## src/rtl/mem_port_arbiter.sv

```systemverilog
// Two-client round-robin arbiter in front of a single memory controller port.
// One command in flight at a time; every wait state is guarded by a timeout.
module mem_port_arbiter #(
  parameter int ADDR_W  = 24,
  parameter int DATA_W  = 16,
  parameter int TIMEOUT = 1023
) (
  input  logic              clk50,
  input  logic              rst,
  input  logic              c0_req_i,
  input  logic              c0_we_i,
  input  logic [ADDR_W-1:0] c0_addr_i,
  input  logic [DATA_W-1:0] c0_wdata_i,
  input  logic              c1_req_i,
  input  logic              c1_we_i,
  input  logic [ADDR_W-1:0] c1_addr_i,
  input  logic [DATA_W-1:0] c1_wdata_i,
  output logic              c0_done_o,
  output logic              c0_err_o,
  output logic              c1_done_o,
  output logic              c1_err_o,
  output logic [DATA_W-1:0] rdata_o,
  output logic              active_o,
  output logic              mem_read_o,
  output logic              mem_write_o,
  output logic [ADDR_W-1:0] mem_addr_o,
  output logic [DATA_W-1:0] mem_wdata_o,
  input  logic              mem_busy_i,
  input  logic              mem_read_ready_i,
  input  logic [DATA_W-1:0] mem_rdata_i
);

  localparam int CNT_W = $clog2(TIMEOUT + 1);
  localparam logic [CNT_W-1:0] CNT_MAX = CNT_W'(TIMEOUT);

  typedef enum logic [2:0] {
    S_IDLE, S_WAIT_ACC, S_WAIT_DONE, S_WAIT_RD, S_ACK
  } state_t;

  state_t            state_q;
  logic [CNT_W-1:0]  cnt_q;
  logic              busy_prev_q;
  logic              last_grant_q;
  logic              gnt_q;
  logic              we_q;
  logic              c0_done_q, c0_err_q, c1_done_q, c1_err_q;
  logic              active_q, mem_read_q, mem_write_q;
  logic [ADDR_W-1:0] mem_addr_q;
  logic [DATA_W-1:0] mem_wdata_q, rdata_q;

  logic              sel_c1, sel_we, in_wait, advance;
  logic [ADDR_W-1:0] sel_addr;
  logic [DATA_W-1:0] sel_wdata;

  // On a tie the client that was not granted last time wins.
  assign sel_c1    = c1_req_i & (~c0_req_i | ~last_grant_q);
  assign sel_we    = sel_c1 ? c1_we_i    : c0_we_i;
  assign sel_addr  = sel_c1 ? c1_addr_i  : c0_addr_i;
  assign sel_wdata = sel_c1 ? c1_wdata_i : c0_wdata_i;

  assign in_wait = (state_q == S_WAIT_ACC) || (state_q == S_WAIT_DONE) ||
                   (state_q == S_WAIT_RD);

  always_comb begin
    advance = 1'b0;
    unique case (state_q)
      S_WAIT_ACC:  advance = mem_busy_i & ~busy_prev_q;
      S_WAIT_DONE: advance = ~mem_busy_i;
      S_WAIT_RD:   advance = mem_read_ready_i;
      default:     advance = 1'b0;
    endcase
  end

  always_ff @(posedge clk50) begin
    if (rst) begin
      state_q      <= S_IDLE;
      cnt_q        <= '0;
      busy_prev_q  <= 1'b0;
      last_grant_q <= 1'b1;
      gnt_q        <= 1'b0;
      we_q         <= 1'b0;
      c0_done_q    <= 1'b0;
      c0_err_q     <= 1'b0;
      c1_done_q    <= 1'b0;
      c1_err_q     <= 1'b0;
      active_q     <= 1'b0;
      mem_read_q   <= 1'b0;
      mem_write_q  <= 1'b0;
      mem_addr_q   <= '0;
      mem_wdata_q  <= '0;
      rdata_q      <= '0;
    end else begin
      busy_prev_q <= mem_busy_i;
      c0_done_q   <= 1'b0;
      c0_err_q    <= 1'b0;
      c1_done_q   <= 1'b0;
      c1_err_q    <= 1'b0;
      if (in_wait && !advance && (cnt_q == CNT_MAX)) begin
        // Abort: report the failure to the owner and release the port.
        state_q     <= S_IDLE;
        cnt_q       <= '0;
        mem_read_q  <= 1'b0;
        mem_write_q <= 1'b0;
        active_q    <= 1'b0;
        c0_done_q   <= ~gnt_q;
        c0_err_q    <= ~gnt_q;
        c1_done_q   <= gnt_q;
        c1_err_q    <= gnt_q;
      end else begin
        unique case (state_q)
          S_IDLE: begin
            if ((c0_req_i | c1_req_i) & ~mem_busy_i) begin
              state_q      <= S_WAIT_ACC;
              cnt_q        <= '0;
              gnt_q        <= sel_c1;
              last_grant_q <= sel_c1;
              we_q         <= sel_we;
              mem_write_q  <= sel_we;
              mem_read_q   <= ~sel_we;
              mem_addr_q   <= sel_addr;
              mem_wdata_q  <= sel_wdata;
              active_q     <= 1'b1;
            end
          end
          S_WAIT_ACC: begin
            if (advance) begin
              state_q     <= S_WAIT_DONE;
              cnt_q       <= '0;
              mem_read_q  <= 1'b0;
              mem_write_q <= 1'b0;
            end else begin
              cnt_q <= cnt_q + CNT_W'(1);
            end
          end
          S_WAIT_DONE: begin
            if (advance) begin
              state_q <= we_q ? S_ACK : S_WAIT_RD;
              cnt_q   <= '0;
              if (we_q) begin
                c0_done_q <= ~gnt_q;
                c1_done_q <= gnt_q;
              end
            end else begin
              cnt_q <= cnt_q + CNT_W'(1);
            end
          end
          S_WAIT_RD: begin
            if (advance) begin
              state_q   <= S_ACK;
              cnt_q     <= '0;
              rdata_q   <= mem_rdata_i;
              c0_done_q <= ~gnt_q;
              c1_done_q <= gnt_q;
            end else begin
              cnt_q <= cnt_q + CNT_W'(1);
            end
          end
          S_ACK: begin
            state_q  <= S_IDLE;
            cnt_q    <= '0;
            active_q <= 1'b0;
          end
          default: begin
            state_q     <= S_IDLE;
            cnt_q       <= '0;
            active_q    <= 1'b0;
            mem_read_q  <= 1'b0;
            mem_write_q <= 1'b0;
          end
        endcase
      end
    end
  end

  assign c0_done_o   = c0_done_q;
  assign c0_err_o    = c0_err_q;
  assign c1_done_o   = c1_done_q;
  assign c1_err_o    = c1_err_q;
  assign rdata_o     = rdata_q;
  assign active_o    = active_q;
  assign mem_read_o  = mem_read_q;
  assign mem_write_o = mem_write_q;
  assign mem_addr_o  = mem_addr_q;
  assign mem_wdata_o = mem_wdata_q;

endmodule

```

## config.mk

```make
export PLATFORM = asap7
export DESIGN_NAME = mem_port_arbiter
export DESIGN_NICKNAME = d
export VERILOG_FILES = /design/src/rtl/mem_port_arbiter.sv
export SDC_FILE = /design/constraint.sdc
export NUM_CORES = 1
export LEC_CHECK = 0
export BUFFER_PORTS_ARGS = -buffer_cell BUFx2_ASAP7_75t_R
export CAP_MARGIN = 10
export CORE_ASPECT_RATIO = 1.1
export CORE_UTILIZATION = 55
export CORNER = TC
export CTS_CLUSTER_DIAMETER = 5
export DETAILED_ROUTE_END_ITERATION = 12
export MAX_ROUTING_LAYER = M5
export PLACE_DENSITY = 0.91
export SYNTH_ARGS = -nofsm -noshare
export SYNTH_HDL_FRONTEND = slang
export SYNTH_SLANG_ARGS = --single-unit
```

## constraint.sdc

```tcl
# times in ps, capacitances in fF
create_clock -name clk50 -period 770 [get_ports clk50]
set_clock_uncertainty 15 [all_clocks]
set_input_delay 115.5 -clock clk50 [delete_from_list [all_inputs] [get_ports clk50]]
set_output_delay 115.5 -clock clk50 [all_outputs]
set_load 10 [all_outputs]
```

==> impl_metrics.py <==
metrics = {
    "run_status": {
        "status": "finished clean",
    },
    "clock_tree": {
        "cts.htree.levels": 3,
        "cts_hold_buf": 0,
        "cts_resized": 0,
        "clk_pin_slew_ps": 41,
        "root_buffer": "BUFx2",
        "cts_buffers": 9,
        "cts_tree": "done",
        "clk_latency_ps": 67,
        "cts_num_sinks": 80,
        "post-cts-setup-buffer-count": 0,
        "clk_path_buf_depth": 2,
    },
    "pwr": {
        "power_density_nw_per_um2": 6600,
        "p_leak_nw": 66.7,
        "power_frac_clock": 0.185,
        "internal_power_w": 0.000284,
        "combPwrFrac": 0.444,
        "sequentialPowerShare": 0.371,
        "peakVddDrop_v": 0.00253,
        "p_sw_frac": 0.396,
        "power.net_switching_w": 0.000186,
    },
    "routing": {
        "wl_um": 1200,
        "vias": 4490,
        "first_iter_violations": 83,
        "vias_per_cell": 6.46,
        "drt-m2-wl_um": 447,
        "dr_wl_m4_um": 160,
        "wl_m3_um": 533,
        "antenna_left": 0,
        "wl_per_cell_um": 1.73,
        "drc": 0,
        "first_pass_iters": 4,
    },
    "cells_and_area": {
        "final_cell_mix": "175 x BUFx2, 93 x AND2x2, 80 x DFFHQNx1",
        "synthToLayoutAreaGrowth_pct": 24.3,
        "final_cells": 695,
        "n_antenna_cell": 0,
        "layout-drive-gt1-share": 0.585,
        "mostFrequentLayoutCell": "BUFx2",
        "final_nets": 716,
    },
    "floorplan": {
        "start_util": 0.562,
        "row_count": 39,
        "die-area_um2": 149,
        "core_area_um2": 102,
        "dieHeight_um": 12.7,
        "fp.dieW_um": 11.7,
        "io_pins": 167,
    },
    "global_route": {
        "grt_pass1_wl_um": 1960,
        "track_usage": 0.129,
        "grt_pass1_vias": 4525,
        "grt_max_degree": 65,
        "overflow": 0,
    },
    "logic_synthesis": {
        "ys_ff_latch": 80,
        "syn_avg_cell_area_um2": 0.123,
        "synthDistinctLibCells": 31,
        "syn_inst": 466,
        "ys_warn_count": 1,
        "synth_area_um2": 57.2,
        "syn_nets": 570,
        "synth-seq-area-share": 0.408,
    },
    "critical_path": {
        "crit_fanout": 32,
        "worst_setup_path_start_kind": "flip-flop",
        "crit_type": "reg -> reg",
        "critical_path_arrival_ps": 448,
        "worstPathRequired_ps": 818,
        "end_kind": "flip-flop",
    },
    "sta": {
        "max_freq_mhz": 2500,
        "report.final.setup_viol": 0,
        "slew_violations": 0,
        "finalSetupTns_ps": 0,
        "max_slew.worst_pin.slew_ps": 250,
        "maxSlewHeadroom": 0.217,
        "hold_violations": 0,
        "layout_setup_ws_ps": 370,
        "timing.hold.ws_ps": 40.9,
        "rsz0062_at_grt": "no",
        "period_needed_ps": 400,
        "period_share": 0.519,
    },
    "worst_hold_path": {
        "hp-class": "reg -> reg",
    },
    "placement": {
        "io_buffers": 166,
        "pre_cts_ws_ps": 378,
        "dp_hpwl_um": 913,
        "place.gp.congestion": 0.629,
        "dp.cells": 679,
    },
    "run": {
        "drv_cap": 0,
    },
}
==> metal layers <==
metal / GRT usage / vias up / part of all wire
M1: - / 1833 / -
M2: 0.206 / 2255 / 0.37
M3: 0.185 / 316 / 0.44
M4: 0.0570 / 86 / 0.13
M5: 0.0424 / 0 / 0.052
M6: - / 0 / 0
M7: - / - / 0
==> layout make-up <==
class / instances / area, um^2
clock buffers: 14 / 1.82
clock inverters: 2 / 0.146
fillers: 508 / 30.6
inverters: 74 / 3.25
multi-input cells: 279 / 28.1
flip-flops and latches: 80 / 23.3
well taps: 78 / 2.27
repair buffers: 168 / 12.3
==> path summary, 6_finish.rpt <==
path,startpoint,end,slack (ps),depth (start not counted)
worst min register to register,gnt_q$_SDFFE_PP0P_,c0_done_o$_SDFF_PP0_,41,1
worst max-delay path,state_q[2]$_SDFFE_PP0P_,mem_wdata_o[1]$_SDFFE_PP0P_,370,5
worst max register to register,state_q[2]$_SDFFE_PP0P_,mem_wdata_o[1]$_SDFFE_PP0P_,370,5
worst min-delay path,gnt_q$_SDFFE_PP0P_,c0_done_o$_SDFF_PP0_,41,1
==> flip-flops by register name (all words and copies together) (netlist names) <==
register	cells
cnt_q	10
last_grant_q	1
mem_wdata_o	16
active_o	1
c0_done_o	1
busy_prev_q	1
mem_addr_o	24
we_q	1
rdata_o	16
mem_write_o	1
c1_err_o	1
c0_err_o	1
gnt_q	1
state_q	3
c1_done_o	1
mem_read_o	1
==> through the flow <==
step           utilization  power (W)  area [um^2]
2_1_floorplan            -   0.000356         57.2
3_3_place_gp         0.680   0.000387         69.2
3_5_place_dp         0.680   0.000389         69.2
4_1_cts              0.699   0.000470         71.2
5_1_grt              0.699   0.000482         71.2
6_report             0.699   0.000470         71.2
==> cells in the mapped netlist <==
master    count  share of area
AND2x2       93           0.14
DFFHQNx1     80           0.41
INVx1        73          0.056
OA211x2      61           0.12
OR3x1        44          0.067
BUFx2        28          0.036
AO21x1       24          0.037
AND3x1        8          0.012
OA21x2        7          0.012
NOR2x1        6         0.0092
OAI21x1       5          0.010
AND3x4        3          0.011
AOI211x1      3         0.0092
BUFx3         3         0.0046
NAND2x1       3         0.0046
OR2x2         3         0.0046
XOR2x2        3         0.0084
AND3x2        2         0.0036
AO32x1        2         0.0041
BUFx6f        2         0.0051
NOR3x1        2         0.0056
OR4x1         2         0.0036
AND4x1        1         0.0018
AO22x1        1         0.0023
AO31x2        1         0.0041
INVx2         1         0.0010
NAND3x1       1         0.0028
OA31x2        1         0.0038
OR4x2         1         0.0020
OR5x1         1         0.0020
XNOR2x2       1         0.0028
==> cell families (layout without fill, tap and decap cells) <==
family	Yosys count	count (layout)	synth area share
xor+xnor	4	4	0.0112
compound gates	105	105	0.207
simple gates	170	170	0.272
buf+inv	107	258	0.102
flops	80	80	0.408
==> critical path: stages, from the launching register on <==
cell,delay [ps]
DFFHQNx1,134
AND3x2,64
NAND2x1,37
BUFx3,53
OR3x1,41
OA211x2,35
==> power by group through the flow <==
stage | clock (W) | sequential (W) | combinational (W)
CTS | 0.0000872 | 0.000174 | 0.000209
detailed placement | 0 | 0.000180 | 0.000208
floorplan | 0 | 0.000175 | 0.000181
global placement | 0 | 0.000180 | 0.000207
finish | 0.0000869 | 0.000174 | 0.000209
global route | 0.0000907 | 0.000175 | 0.000216
Note: power is estimated with default switching activity, not from simulation.
